File: src/rtl/pe_ctrl_pkg.sv
// rtl/pe_ctrl_pkg.sv - shared CTRL_PE field layout, packing helper and loader FSM states
package pe_ctrl_pkg;

  localparam int PE_ID_WIDTH     = 2;
  localparam int NAMESPACE_WIDTH = 2;
  localparam int CTRL_PE_WIDTH   = PE_ID_WIDTH + 1 + NAMESPACE_WIDTH;

  // CTRL_PE is {pe_id, valid, namespace_id}, MSB first
  localparam int CTRL_NS_LSB     = 0;
  localparam int CTRL_VALID_BIT  = NAMESPACE_WIDTH;
  localparam int CTRL_PE_ID_LSB  = NAMESPACE_WIDTH + 1;

  typedef enum logic [2:0] {
    ST_IDLE     = 3'd0,
    ST_LOAD     = 3'd1,
    ST_KICK     = 3'd2,
    ST_WAIT_EOI = 3'd3,
    ST_FIN      = 3'd4
  } loader_state_t;

  function automatic logic [CTRL_PE_WIDTH-1:0] pack_ctrl_pe(
    input logic [PE_ID_WIDTH-1:0]     pe_id,
    input logic                       valid,
    input logic [NAMESPACE_WIDTH-1:0] namespace_id
  );
    logic [CTRL_PE_WIDTH-1:0] word;
    word = '0;
    word[CTRL_PE_ID_LSB +: PE_ID_WIDTH]  = pe_id;
    word[CTRL_VALID_BIT]                 = valid;
    word[CTRL_NS_LSB +: NAMESPACE_WIDTH] = namespace_id;
    return word;
  endfunction

endpackage

File: src/rtl/pe_data_loader_if.sv
// rtl/pe_data_loader_if.sv - word stream from the memory interface into the loader
interface pe_data_loader_if #(
  parameter int DATA_WIDTH = 16
);
  logic [DATA_WIDTH-1:0] tdata;
  logic                  tvalid;
  logic                  tready;

  modport master (output tdata, output tvalid, input tready);
  modport slave  (input tdata, input tvalid, output tready);
endinterface

File: src/rtl/pe_rr_counter.sv
// rtl/pe_rr_counter.sv - round-robin PE pointer plus per-PE word count with terminal flag
module pe_rr_counter #(
  parameter int NUM_PE      = 4,
  parameter int PTR_WIDTH   = 2,
  parameter int COUNT_WIDTH = 16
) (
  input  logic                   ACLK,
  input  logic                   ARESET,
  input  logic                   clear,
  input  logic                   advance,
  input  logic [COUNT_WIDTH-1:0] limit,
  output logic [PTR_WIDTH-1:0]   ptr,
  output logic                   terminal
);

  logic [COUNT_WIDTH-1:0] word_cnt;
  logic                   ptr_wrap;

  // Wrap is explicit so NUM_PE below 2**PTR_WIDTH still cycles correctly
  assign ptr_wrap = (ptr == PTR_WIDTH'(NUM_PE - 1));
  assign terminal = ptr_wrap && (word_cnt == limit - COUNT_WIDTH'(1));

  always_ff @(posedge ACLK or posedge ARESET) begin
    if (ARESET) begin
      ptr      <= '0;
      word_cnt <= '0;
    end else if (clear) begin
      ptr      <= '0;
      word_cnt <= '0;
    end else if (advance) begin
      if (ptr_wrap) begin
        ptr      <= '0;
        word_cnt <= word_cnt + COUNT_WIDTH'(1);
      end else begin
        ptr <= ptr + PTR_WIDTH'(1);
      end
    end
  end

endmodule

File: src/rtl/pe_data_loader.sv
// rtl/pe_data_loader.sv - scatters a word stream round-robin over the PEs, kicks them, awaits EOI
module pe_data_loader
  import pe_ctrl_pkg::*;
#(
  parameter int DATA_WIDTH      = 16,
  parameter int NUM_PE          = 4,
  parameter int PE_ID_WIDTH     = pe_ctrl_pkg::PE_ID_WIDTH,
  parameter int NAMESPACE_WIDTH = pe_ctrl_pkg::NAMESPACE_WIDTH,
  parameter int CTRL_PE_WIDTH   = PE_ID_WIDTH + 1 + NAMESPACE_WIDTH,
  parameter int COUNT_WIDTH     = 16
) (
  input  logic                       ACLK,
  input  logic                       ARESET,
  input  logic                       cfg_start,
  input  logic [NAMESPACE_WIDTH-1:0] cfg_namespace,
  input  logic [COUNT_WIDTH-1:0]     cfg_num_words,
  pe_data_loader_if.slave            s,
  output logic [DATA_WIDTH-1:0]      data_output,
  output logic [CTRL_PE_WIDTH-1:0]   CTRL_PE,
  output logic                       START,
  input  logic [NUM_PE-1:0]          pe_eoi,
  output logic                       busy,
  output logic                       done
);

  loader_state_t              state_q, state_d;
  logic [NAMESPACE_WIDTH-1:0] ns_q;
  logic [COUNT_WIDTH-1:0]     num_words_q;
  logic [PE_ID_WIDTH-1:0]     pe_ptr;
  logic                       last_beat;
  logic                       cfg_accept;
  logic                       beat;

  logic [DATA_WIDTH-1:0]      data_q;
  logic [PE_ID_WIDTH-1:0]     ctrl_pe_id_q;
  logic                       ctrl_valid_q;
  logic [NAMESPACE_WIDTH-1:0] ctrl_ns_q;

  assign s.tready    = (state_q == ST_LOAD);
  assign beat        = s.tvalid && s.tready;
  assign cfg_accept  = (state_q == ST_IDLE) && cfg_start;
  assign data_output = data_q;
  assign CTRL_PE     = pack_ctrl_pe(ctrl_pe_id_q, ctrl_valid_q, ctrl_ns_q);

  pe_rr_counter #(
    .NUM_PE      (NUM_PE),
    .PTR_WIDTH   (PE_ID_WIDTH),
    .COUNT_WIDTH (COUNT_WIDTH)
  ) u_rr_counter (
    .ACLK     (ACLK),
    .ARESET   (ARESET),
    .clear    (cfg_accept),
    .advance  (beat),
    .limit    (num_words_q),
    .ptr      (pe_ptr),
    .terminal (last_beat)
  );

  always_ff @(posedge ACLK or posedge ARESET) begin
    if (ARESET) begin
      state_q <= ST_IDLE;
    end else begin
      state_q <= state_d;
    end
  end

  always_comb begin
    state_d = state_q;
    START   = 1'b0;
    busy    = 1'b1;
    done    = 1'b0;
    case (state_q)
      ST_IDLE: begin
        busy = 1'b0;
        if (cfg_start) begin
          state_d = (cfg_num_words != '0) ? ST_LOAD : ST_KICK;
        end
      end
      ST_LOAD: begin
        if (beat && last_beat) begin
          state_d = ST_KICK;
        end
      end
      ST_KICK: begin
        START   = 1'b1;
        state_d = ST_WAIT_EOI;
      end
      ST_WAIT_EOI: begin
        if (&pe_eoi) begin
          state_d = ST_FIN;
        end
      end
      ST_FIN: begin
        done    = 1'b1;
        state_d = ST_IDLE;
      end
      default: begin
        state_d = ST_IDLE;
      end
    endcase
  end

  // Valid drops on idle cycles; pe_id, namespace and data keep the last beat's values
  always_ff @(posedge ACLK or posedge ARESET) begin
    if (ARESET) begin
      ns_q         <= '0;
      num_words_q  <= '0;
      data_q       <= '0;
      ctrl_pe_id_q <= '0;
      ctrl_valid_q <= 1'b0;
      ctrl_ns_q    <= '0;
    end else begin
      if (cfg_accept) begin
        ns_q        <= cfg_namespace;
        num_words_q <= cfg_num_words;
      end
      ctrl_valid_q <= beat;
      if (beat) begin
        data_q       <= s.tdata;
        ctrl_pe_id_q <= pe_ptr;
        ctrl_ns_q    <= ns_q;
      end
    end
  end

endmodule

File: src/flat_wrapper.sv
// flat-port wrapper written by rule: the top's interface ports become plain ports
module pe_data_loader_flat import pe_ctrl_pkg::*;
#(
  parameter int DATA_WIDTH      = 16,
  parameter int NUM_PE          = 4,
  parameter int PE_ID_WIDTH     = pe_ctrl_pkg::PE_ID_WIDTH,
  parameter int NAMESPACE_WIDTH = pe_ctrl_pkg::NAMESPACE_WIDTH,
  parameter int CTRL_PE_WIDTH   = PE_ID_WIDTH + 1 + NAMESPACE_WIDTH,
  parameter int COUNT_WIDTH     = 16
)
  (ACLK, ARESET, cfg_start, cfg_namespace, cfg_num_words, data_output, CTRL_PE, START, pe_eoi, busy, done, s_tdata, s_tvalid, s_tready);
  pe_data_loader_if #(.DATA_WIDTH(DATA_WIDTH)) s_i ();
  input  logic ACLK;
  input  logic ARESET;
  input  logic cfg_start;
  input  logic [NAMESPACE_WIDTH-1:0] cfg_namespace;
  input  logic [COUNT_WIDTH-1:0] cfg_num_words;
  output logic [DATA_WIDTH-1:0] data_output;
  output logic [CTRL_PE_WIDTH-1:0] CTRL_PE;
  output logic START;
  input  logic [NUM_PE-1:0] pe_eoi;
  output logic busy;
  output logic done;
  input wire logic [$bits(s_i.tdata)-1:0] s_tdata;
  input wire logic [$bits(s_i.tvalid)-1:0] s_tvalid;
  output wire logic [$bits(s_i.tready)-1:0] s_tready;
  assign s_i.tdata = s_tdata;
  assign s_i.tvalid = s_tvalid;
  assign s_tready = s_i.tready;
  pe_data_loader #(.DATA_WIDTH(DATA_WIDTH), .NUM_PE(NUM_PE), .PE_ID_WIDTH(PE_ID_WIDTH), .NAMESPACE_WIDTH(NAMESPACE_WIDTH), .CTRL_PE_WIDTH(CTRL_PE_WIDTH), .COUNT_WIDTH(COUNT_WIDTH)) u_core (.ACLK(ACLK), .ARESET(ARESET), .cfg_start(cfg_start), .cfg_namespace(cfg_namespace), .cfg_num_words(cfg_num_words), .s(s_i), .data_output(data_output), .CTRL_PE(CTRL_PE), .START(START), .pe_eoi(pe_eoi), .busy(busy), .done(done));
endmodule
File: config.mk
export PLATFORM = ihp-sg13g2
export DESIGN_NAME = pe_data_loader_flat
export DESIGN_NICKNAME = d
export VERILOG_FILES = /design/src/rtl/pe_ctrl_pkg.sv /design/src/rtl/pe_data_loader_if.sv /design/src/rtl/pe_rr_counter.sv /design/src/rtl/pe_data_loader.sv /design/src/flat_wrapper.sv
export SDC_FILE = /design/constraint.sdc
export NUM_CORES = 1
export LEC_CHECK = 0
export ABC_AREA = 1
export BUFFER_PORTS_ARGS = -buffer_cell sg13g2_buf_2
export CAP_MARGIN = 20
export CORE_AREA = 20 20 128 131
export CTS_BUF_LIST = sg13g2_buf_8 sg13g2_buf_16
export DETAILED_ROUTE_END_ITERATION = 7
export DIE_AREA = 0 0 148 151
export PLACE_DENSITY_LB_ADDON = 0.25
export SYNTH_ARGS = -nofsm -noshare
export SYNTH_HDL_FRONTEND = slang
export SYNTH_HIERARCHICAL = 1
export SYNTH_SLANG_ARGS = --single-unit
export TNS_END_PERCENT = 100
File: constraint.sdc
create_clock -name ACLK -period 5.5 [get_ports ACLK]
set_input_delay 0.825 -clock ACLK [delete_from_list [all_inputs] [get_ports ACLK]]
set_output_delay 0.825 -clock ACLK [all_outputs]
set_load 0.02 [all_outputs]
==> results of run 1 <==
[cells in the mapped netlist, types with 4 or more instances]
master    number
a21oi_1        8
nand3_1       15
mux2_1        34
nand2_1       61
dfrbpq_1      60
nor3_1        18
inv_1         43
nor3_2         4
xnor2_1       15
buf_8          4
nand4_1        5
o21ai_1        9
nor2_1        40
[where the power goes]
group          internal (mW)  total (mW)  switching, mW
Sequential             0.825       0.904         0.0794
Clock                  0.436       0.597          0.161
Combinational          0.234       0.474          0.240
Total                   1.50        1.98          0.480
[kinds of logic (layout without fill, tap and decap cells)]
kind of cell | Yosys count | after routing | share of synthesized area, %
and+or+nand+nor | 157 | 157 | 23.1
buffers and inverters | 50 | 145 | 6.25
muxes | 36 | 36 | 11.6
DFF | 60 | 60 | 52.0
xor gates and xnor gates | 17 | 17 | 4.36
AOI/OAI and AO/OA | 17 | 17 | 2.73
[registers in the layout (all words and copies together) (netlist names)]
| signal | flops |
|---|---|
| u_core/ctrl_valid_q | 1 |
| u_core/num_words_q | 16 |
| u_core/ctrl_ns_q | 2 |
| u_core/u_rr_counter/ptr | 2 |
| u_core/ns_q | 2 |
| u_core/data_output | 16 |
| u_core/u_rr_counter/word_cnt | 16 |
| u_core/ctrl_pe_id_q | 2 |
| u_core/state_q | 3 |
[worst paths after layout]
kind,start,to,slack [ns],depth (start not counted)
max in group asynchronous,ARESET,u_core/data_output[12],3.95,5
min in group asynchronous,ARESET,u_core/ctrl_pe_id_q[1],0.85,2
hold / removal,u_core/ctrl_ns_q[1],u_core/ctrl_ns_q[1],0.29,2
setup / recovery,u_core/num_words_q[1],u_core/state_q[0],3.21,16
setup reg to reg,u_core/num_words_q[1],u_core/state_q[0],3.21,16
hold reg to reg,u_core/ctrl_ns_q[1],u_core/ctrl_ns_q[1],0.29,2
[area by class of cell]
type | count | area [µm²]
clock buffer | 17 | 749
clock inverter | 4 | 21.8
fill | 593 | 4360
inverter | 44 | 245
multi-input combinational | 227 | 2360
sequential | 60 | 2940
timing repair buffer | 80 | 700
[worst register-to-register path: cells and delay by family (launching register included)]
family,cells,stage delay (ns)
AO/OA/AOI/OAI,1,0.08
flip-flops,1,0.23
AND/OR/NAND/NOR,15,1.84
[metrics by stage]
stage                     hold WS (ns)  power [mW]  cells
after floorplan                  0.278        1.25    337
after global placement           0.278        1.37    411
after detailed placement         0.282        1.38    411
after CTS                        0.290        1.99    432
after global routing             0.312        2.07    432
final                            0.293        1.98    432
[metal layers]
| metal | vias up | global-route usage, % |
|---|---|---|
| Metal5 | - | 0 |
| Metal4 | 0 | 0 |
| Metal3 | 28 | 9.99 |
| Metal2 | 1051 | 17.5 |
| Metal1 | 1335 | - |
==> impl_metrics.json, run 1 <==
{
  "postLayoutCellArea_um2": 7020,
  "syn-mean-instance-area_um2": 16.8,
  "cts_max_level": 4,
  "rows": 28,
  "antenna_left": 0,
  "ir_drop_uv": 1940,
  "firstDrtPassIters": 4,
  "skew_ns": 0.00585,
  "grt_pass1_vias": 2506,
  "synth_top_area_share_pct": 52.0,
  "grt_max_degree": 17,
  "clock_latency_ns": 0.29,
  "final-setup-viol-count": 0,
  "cp-start-kind": "flop",
  "antenna-diode-count": 0,
  "layout_commonest_cell": "buf_2",
  "p_per_area_nw_per_um2": 281,
  "drc_errors": 0,
  "route.metal3.wl_mm": 4.28,
  "rsz0062_at_grt": "false",
  "top_layer_used": "Metal4",
  "grt_overflow": 0,
  "fin_ws_ns": 3.21,
  "slowest_stage": "nand4_1",
  "place_ws_ns": 3.12,
  "wl_metal4_um": 150,
  "cap_viol_max_count": 0,
  "final_cell_mix": "buf_2 (66), nand2_1 (61), dfrbpq_1 (60)",
  "cts_setup_buffers": 0,
  "synth_largest_area_cell": "dfrbpq_1",
  "cp_top_family": "simple AND/OR/NAND/NOR gates",
  "gp_congestion": 0.515,
  "wl_per_cell_um": 23.6,
  "critPathCaptureType": "flop",
  "seq_area_frac_synth_pct": 52.0,
  "worst_pin_slew_ns": 0.264,
  "cp.required_ns": 5.67,
  "syn_inst": 337,
  "cp.arrival_ns": 2.46,
  "cts_resized": 0,
  "drive_gt1_share_pct": 21.8,
  "die_h_um": 151,
  "ios": 67,
  "clk_path_buf_depth": 2,
  "drv_fanout": 1,
  "antenna_found_initial": 0,
  "root_buffer": "buf_8",
  "die_w_um": 148,
  "drt-total-wl_mm": 10.2,
  "tns_ns": 0,
  "die-area_um2": 22300,
  "hold_buffers": 0,
  "max_stage_delay_ns": 0.25,
  "fin_crit_ns": 2.29,
  "period_share_pct": 41.6,
  "yosysWarnings": 5,
  "grt_usage_pct": 6.63,
  "status": "complete, but fails checks",
  "viasPerCell": 5.59,
  "vias": 2414,
  "drt_first_iter_violations": 83,
  "cts_buffers": 17,
  "relSlewSlack_pct": 89.5,
  "crit_fanout": 6,
  "cpMostUsedCell": "nand2_1",
  "synth_nets": 379,
  "num_tap_cells": 0,
  "hold_viol_final": 0,
  "nets": 472,
  "synth-seq-cells": 60,
  "path_cells": "nor2_2 > nand4_1 > nor3_2 > nand4_1 > nor3_2 > nand3_1 > nand2_1 > nand2_1 > nand2_1 > nand3_1 > nor2_1 > nand2_1 > nand2_1 > nand2_1 > nor3_1 > a21oi_1",
  "worst_hold_path_type": "reg2reg",
  "path_clk_slew_ns": 0.03,
  "synthesis.area_um2": 5660,
  "p_leak_nw": 321,
  "crit_type": "reg2reg",
  "wl_metal2_mm": 5.77,
  "dp_hpwl_mm": 8.07,
  "fmax_mhz": 437,
  "fp.coreArea_um2": 11400,
  "final_util_pct": 61.7,
  "ys_types": 25,
  "grt_pass1_wl_mm": 16.2,
  "syn_to_final_growth_pct": 24.1,
  "initial_utilization_pct": 49.7,
  "synth_area_leaders": "dfrbpq_1 (52%), mux2_1 (11%), nand2_1 (7.8%), nor2_1 (5.1%), inv_1 (4.1%)",
  "cts_tree": "done",
  "slew_violations": 0,
  "placed_area_um2": 6250,
  "violations": "fanout limit",
  "synth_top_flop_cell": "dfrbpq_1",
  "clock_sinks": 60,
  "crit_buf_inv": 0,
  "io_buffers": 66
}
No activity file was read; power rests on OpenSTA's default activity.
==> run 2, diff against run 1 <==
--- a/config.mk
+++ b/config.mk
@@ -5,13 +5,13 @@
 export SDC_FILE = /design/constraint.sdc
 export NUM_CORES = 1
 export LEC_CHECK = 0
-export ABC_AREA = 1
+export ABC_AREA = 0
 export BUFFER_PORTS_ARGS = -buffer_cell sg13g2_buf_2
 export CAP_MARGIN = 20
-export CORE_AREA = 20 20 128 131
+export CORE_AREA = 20 20 127 130
 export CTS_BUF_LIST = sg13g2_buf_8 sg13g2_buf_16
 export DETAILED_ROUTE_END_ITERATION = 7
-export DIE_AREA = 0 0 148 151
+export DIE_AREA = 0 0 147 150
 export PLACE_DENSITY_LB_ADDON = 0.25
 export SYNTH_ARGS = -nofsm -noshare
 export SYNTH_HDL_FRONTEND = slang
==> constraint.sdc (replaced) <==
create_clock -name ACLK -period 1.95 [get_ports ACLK]
set_input_delay 0.2925 -clock ACLK [delete_from_list [all_inputs] [get_ports ACLK]]
set_output_delay 0.2925 -clock ACLK [all_outputs]
set_load 0.02 [all_outputs]
==> run 2 against run 1 <==
  * The run still ends with fanout limit unresolved
  * Synthesized area fell by 2.2%
  * Clock power rose to 2.8 times the previous value
  * Non-clock buffer count rose by 12
  * Fmax rose by 26%
  * Critical endpoint is now u_core/state_q[1]
  * Largest cell class unchanged
==> impl_metrics.json, run 2 <==
{
  "synth_top_area_share_pct": 53.2,
  "relSlewSlack_pct": 88.3,
  "yosysMostFrequentCell": "dfrbpq_1",
  "path_cells": "nor4_1 > nand4_1 > xor2_1 > nand3b_1 > a22oi_1 > and4_1 > and3_1 > a21oi_1 > a221oi_1 > nor2b_1",
  "status": "complete, but fails checks",
  "clock_latency_ns": 0.30,
  "viasPerCell": 6.15,
  "die-area_um2": 22100,
  "fin_crit_ns": 1.81,
  "antenna_found_initial": 0,
  "drc_errors": 0,
  "slew_violations": 0,
  "synth_nets": 316,
  "fmax_mhz": 551,
  "ios": 67,
  "final_cell_mix": "buf_2 (68), dfrbpq_1 (60), mux2_1 (37)",
  "gp_congestion": 0.534,
  "firstDrtPassIters": 4,
  "cts_max_level": 4,
  "grt_pass1_vias": 2285,
  "seqPwrFrac_pct": 47.1,
  "p_clk_share_pct": 30.8,
  "combPwrFrac_pct": 22.1,
  "p_switching_mw": 1.30,
  "syn_to_final_growth_pct": 25.4,
  "p_int_mw": 4.17,
  "layout_commonest_cell": "buf_2",
  "synth_area_leaders": "dfrbpq_1 (53%), mux2_1 (12%), xor2_1 (4.5%), xnor2_1 (3.9%), nor2_1 (3.5%)",
  "clock_sinks": 60,
  "wl_per_cell_um": 26.8,
  "multiInputGateArea_um2": 2340,
  "ys_types": 31,
  "switching_share_pct": 23.7,
  "io_buffers": 66,
  "r2r_slack_ns": 0.14,
  "root_buffer": "buf_8",
  "p_leak_nw": 325,
  "antenna_left": 0,
  "synthesis.area_um2": 5530,
  "drive_gt1_share_pct": 25.0,
  "worst_hold_path_type": "in2reg",
  "die_w_um": 147,
  "grt_overflow": 0,
  "nets": 420,
  "drv_fanout": 1,
  "hold_viol_final": 0,
  "ir_drop_uv": 18800,
  "synth_top_flop_cell": "dfrbpq_1",
  "cp.arrival_ns": 1.99,
  "path_clk_slew_ns": 0.03,
  "seq_area_frac_synth_pct": 53.2,
  "syn-mean-instance-area_um2": 20.2,
  "clk_path_buf_depth": 2,
  "final-setup-viol-count": 0,
  "hold_buffers": 0,
  "period_share_pct": 93.0,
  "initial_utilization_pct": 49.0,
  "cap_viol_max_count": 0,
  "cp-start-kind": "flop",
  "slowest_stage": "nor4_1",
  "cts_tree": "done",
  "violations": "fanout limit",
  "ff_latch_area_um2": 2940,
  "rows": 28,
  "dp_hpwl_mm": 8.00,
  "cp.required_ns": 2.13,
  "grt_max_degree": 17,
  "ys_top_cells_by_count": "dfrbpq_1 (60), mux2_1 (37), nor2_1 (27)",
  "drt-total-wl_mm": 10.2,
  "place_ws_ns": 0.0521,
  "crit_fanout": 5,
  "p_per_area_nw_per_um2": 789,
  "num_tap_cells": 0,
  "crit_type": "reg2reg",
  "drt_first_iter_violations": 121,
  "skew_ns": 0.0152,
  "fp.coreArea_um2": 11300,
  "final_util_pct": 61.5,
  "whs_ns": 0.182,
  "synth-seq-cells": 60,
  "synth_largest_area_cell": "dfrbpq_1",
  "grt_usage_pct": 6.49,
  "vias": 2336,
  "cts_buffers": 17,
  "syn_inst": 274,
  "power_mw": 5.47,
  "grt_pass1_wl_mm": 15.5,
  "antenna-diode-count": 0,
  "nFillCells": 559,
  "max_stage_delay_ns": 0.29,
  "fin_ws_ns": 0.136,
  "critPathCaptureType": "flop",
  "yosysWarnings": 5,
  "die_h_um": 150,
  "worst_pin_slew_ns": 0.293
}
==> run 2: layout make-up <==
class / instances / share of cell area [%]
Sequential cell: 60 / 42.4
Multi-Input combinational cell: 191 / 33.8
Timing Repair Buffer: 92 / 11.4
Clock buffer: 17 / 10.8
Inverter: 16 / 1.31
Clock inverter: 4 / 0.314
==> run 2: logic make-up after synthesis <==
| kind of cell | synth area share, % |
|---|---|
| AO/OA/AOI/OAI | 3.67 |
| flip-flops | 53.2 |
| buffers and inverters | 4.53 |
| multiplexers | 12.5 |
| AND/OR/NAND/NOR | 17.7 |
| XOR/XNOR | 8.40 |
==> run 2: worst paths after layout <==
check	start	end	cells after the start
worst max-delay path	u_core/num_words_q[7]	u_core/state_q[1]	10
max in group asynchronous	ARESET	u_core/ctrl_pe_id_q[0]	4
min in group asynchronous	ARESET	u_core/u_rr_counter/word_cnt[4]	2
worst min register to register	u_core/ctrl_pe_id_q[1]	u_core/ctrl_pe_id_q[1]	1
worst min-delay path	s_tdata[15]	u_core/data_output[15]	2
worst max register to register	u_core/num_words_q[7]	u_core/state_q[1]	10
==> run 2: timing repair <==
action | in CTS | in global routing
resized for setup | 0 | 0
endpoints found under the setup margin | 0 | 1
hold endpoints to repair | 0 | 0
setup buffers | 0 | 5
==> run 2: layer usage <==
metal | GRT usage, % | vias to the layer above | share of wire (%) | routed length, µm
Metal5 | 0 | - | 0 | 0
Metal4 | 0 | 0 | 3.9 | 398
Metal3 | 9.85 | 70 | 44 | 4470
Metal2 | 17.1 | 1055 | 52 | 5330
Metal1 | - | 1211 | - | -
==> run 2: critical path: cells and delay by family, from the launching register on <==
kind,cells,cell delay (ns)
flip-flops,1,0.21
AO/OA/AOI/OAI,3,0.26
XOR/XNOR,1,0.12
AND/OR/NAND/NOR,6,1.09
==> run 2: metrics by stage <==
stage          setup TNS [ns]  cell area, µm²  std cells
6_report                    0            6930        380
4_1_cts                     0            6890        375
5_1_grt               -0.0132            6930        380
3_5_place_dp                0            6120        354
2_1_floorplan               0            5530        274
3_3_place_gp                0            6120        354
==> run 2: power by group through the flow <==
stage | logic, mW | registers [mW] | clock network [mW]
2_1_floorplan | 0.809 | 2.63 | 0
3_3_place_gp | 1.18 | 2.58 | 0
3_5_place_dp | 1.19 | 2.59 | 0
4_1_cts | 1.20 | 2.58 | 1.71
5_1_grt | 1.32 | 2.62 | 1.76
6_report | 1.21 | 2.57 | 1.69
==> run 3, diff against run 2 <==
--- a/config.mk
+++ b/config.mk
@@ -13,8 +13,9 @@
 export DETAILED_ROUTE_END_ITERATION = 7
 export DIE_AREA = 0 0 147 150
 export PLACE_DENSITY_LB_ADDON = 0.25
+export SETUP_SLACK_MARGIN = 0.3
+export SKIP_LAST_GASP = 1
 export SYNTH_ARGS = -nofsm -noshare
 export SYNTH_HDL_FRONTEND = slang
-export SYNTH_HIERARCHICAL = 1
 export SYNTH_SLANG_ARGS = --single-unit
 export TNS_END_PERCENT = 100
==> run 3 against run 2 <==
  * The flow still finishes with violations (fanout limit)
  * Global-route usage increased by 0.42 points
  * Cell area increased by 2.3%
  * Sequential cell count unchanged
  * Hold slack improved by 0.0070 ns
  * Largest cell class unchanged
==> impl_metrics.json, run 3 <==
{
  "status": "complete, but fails checks",
  "violations": "fanout limit",
  "slew_violations": 0,
  "syn_to_final_growth_pct": 27.2,
  "cts_tree": "done",
  "synthesis.area_um2": 5580,
  "nFillCells": 547,
  "num_tap_cells": 0,
  "hold_buffers": 0,
  "power_mw": 5.39,
  "worst_pin_slew_ns": 0.275,
  "hold_viol_final": 0,
  "antenna_left": 0,
  "final_util_pct": 62.9,
  "ys_top_cells_by_count": "dfrbpq_1 (60), mux2_1 (38), nor2_1 (26)",
  "final_cell_mix": "buf_2 (69), dfrbpq_1 (60), mux2_1 (38)",
  "ys_types": 29,
  "antenna_found_initial": 0,
  "initial_utilization_pct": 49.4,
  "cpMostUsedCell": "or4_1",
  "tns_ns": 0,
  "die_h_um": 150,
  "fmax_mhz": 659,
  "worst_hold_path_type": "in2reg",
  "hp-start": "cfg_num_words[14]",
  "syn_inst": 293,
  "cp-start-kind": "flop",
  "critPathCaptureType": "flop",
  "reg2reg_depth": 7,
  "p_switching_mw": 1.28,
  "place_ws_ns": 0.266,
  "synth-seq-cells": 60,
  "gp_congestion": 0.499,
  "cap_viol_max_count": 0,
  "firstDrtPassIters": 4,
  "vias": 2465,
  "rows": 28,
  "max_stage_delay_ns": 0.28,
  "grt_pass1_vias": 2544,
  "drv_fanout": 1,
  "cp.required_ns": 2.10,
  "p_int_mw": 4.11,
  "clk_path_buf_depth": 2,
  "synth_top_area_share_pct": 52.7,
  "timing.rr.start": "u_core.num_words_q[0]",
  "fp.coreArea_um2": 11300,
  "io_buffers": 66,
  "drt-total-wl_mm": 10.8,
  "ios": 67,
  "switching_share_pct": 23.7,
  "postLayoutCellArea_um2": 7090,
  "whs_ns": 0.189,
  "ir_drop_uv": 9240,
  "yosysWarnings": 1,
  "fin_crit_ns": 1.52,
  "drive_gt1_share_pct": 23.0,
  "die_w_um": 147,
  "placed_area_um2": 6240,
  "p_leak_nw": 318,
  "final-setup-viol-count": 0,
  "die-area_um2": 22100,
  "dp_hpwl_mm": 8.18,
  "syn-mean-instance-area_um2": 19.0,
  "drc_errors": 0,
  "cp_top_family": "simple AND/OR/NAND/NOR gates",
  "antenna-diode-count": 0,
  "layout_commonest_cell": "buf_2",
  "r2r_end": "u_core.state_q[1]",
  "period_share_pct": 77.8,
  "seq_area_frac_synth_pct": 52.7,
  "synth_nets": 335,
  "worstHoldPathCells": 3,
  "cts_max_level": 4,
  "synth_top_flop_cell": "dfrbpq_1",
  "combPwrFrac_pct": 22.4,
  "skew_ns": 0.0120,
  "path_clk_slew_ns": 0.03,
  "crit_buf_inv": 0,
  "route.metal3.wl_mm": 4.43,
  "cp.arrival_ns": 1.67,
  "wl_per_cell_um": 27.0,
  "yosysMostFrequentCell": "dfrbpq_1",
  "p_clk_share_pct": 31.0,
  "grt_usage_pct": 6.91,
  "p_per_area_nw_per_um2": 759,
  "wl_metal4_um": 302,
  "fin_cells": 400,
  "rsz0062_at_grt": "false",
  "viasPerCell": 6.16,
  "clock_sinks": 60,
  "relSlewSlack_pct": 89.0,
  "crit_fanout": 8,
  "dpl.cell_count": 371,
  "hold_end": "u_core.num_words_q[14]",
  "synth_area_leaders": "dfrbpq_1 (53%), mux2_1 (12%), xnor2_1 (5.2%), nor2_1 (3.4%), xor2_1 (2.3%)",
  "clock_latency_ns": 0.29,
  "nets": 440,
  "r2r_slack_ns": 0.43,
  "grt_max_degree": 17,
  "slowest_stage": "or4_1",
  "synth_largest_area_cell": "dfrbpq_1",
  "cts_buffers": 17,
  "seqPwrFrac_pct": 46.5,
  "grt_overflow": 0,
  "fin_ws_ns": 0.434,
  "drt_first_iter_violations": 108,
  "path_cells": "or4_1 > nor4_2 > nand2_1 > xnor2_1 > nand4_1 > or4_1 > a22oi_1",
  "wl_metal2_mm": 6.05,
  "grt_pass1_wl_mm": 16.8,
  "crit_type": "reg2reg",
  "root_buffer": "buf_8"
}
[run 3: cell types whose count changed in the layout (fill, tap and decap cells not counted), sizes merged, moves of 3 or more]
cell,previous run,this run
nand2b,0,10
xor2,17,9
buf,109,115
xnor2,15,20
and3,6,2
nor3,14,10
and2,4,7
nand3b,2,5
or2,0,3
[run 3: timing repair]
action,4_1_cts,5_1_grt
endpoints found under the setup margin,0,8
resized for setup,0,4
setup buffers,0,8
endpoints found under the hold margin,0,0
[run 3: worst max path at each step]
stage	depth (start not counted)	startpoint	slack (ns)	endpoint
after detailed placement	9	s_tvalid	0.27	u_core.u_rr_counter.word_cnt[15]
final	7	u_core.num_words_q[0]	0.43	u_core.state_q[1]
after floorplan	1	ARESET	0.40	u_core.ctrl_ns_q[0]
after global routing	8	u_core.u_rr_counter.ptr[1]	0.31	u_core.u_rr_counter.word_cnt[14]
after CTS	7	u_core.num_words_q[0]	0.33	u_core.state_q[1]
after global placement	9	s_tvalid	0.29	u_core.u_rr_counter.word_cnt[14]
[run 3: layout make-up]
| class | count | area [µm²] | share of cell area, % |
|---|---|---|---|
| repair buffers | 98 | 836 | 11.8 |
| inverters | 14 | 76.2 | 1.07 |
| clock inverters | 4 | 21.8 | 0.307 |
| clock buffers | 17 | 749 | 10.6 |
| flip-flops and latches | 60 | 2940 | 41.4 |
| multi-input cells | 207 | 2470 | 34.8 |
[run 3: kinds of logic after synthesis]
kind of cell | synth area share (%)
muxes | 12.4
and+or+nand+nor | 19.9
buffers and inverters | 3.25
AOI/OAI and AO/OA | 4.16
DFF | 52.7
xor gates and xnor gates | 7.55
[run 3: worst reg2reg max path: cells and delay by family (launching register included)]
kind            cells  stage delay (ns)
simple gates        5             0.95
compound gates      1             0.07
xor+xnor            1             0.14
flops               1             0.23
[run 3: layer usage]
layer | GRT usage, % | vias up | part of all wire, %
Metal2 | 18.3 | 1118 | 56
Metal1 | - | 1280 | -
Metal5 | 0 | - | 0.32
Metal3 | 10.2 | 61 | 41
Metal4 | 0.345 | 6 | 2.8
[run 3: power groups by stage]
stage | registers [mW] | logic [mW] | clock network (mW)
3_3_place_gp | 2.50 | 1.19 | 0
3_5_place_dp | 2.51 | 1.20 | 0
2_1_floorplan | 2.57 | 0.734 | 0
6_report | 2.51 | 1.21 | 1.67
5_1_grt | 2.55 | 1.32 | 1.74
4_1_cts | 2.51 | 1.22 | 1.69
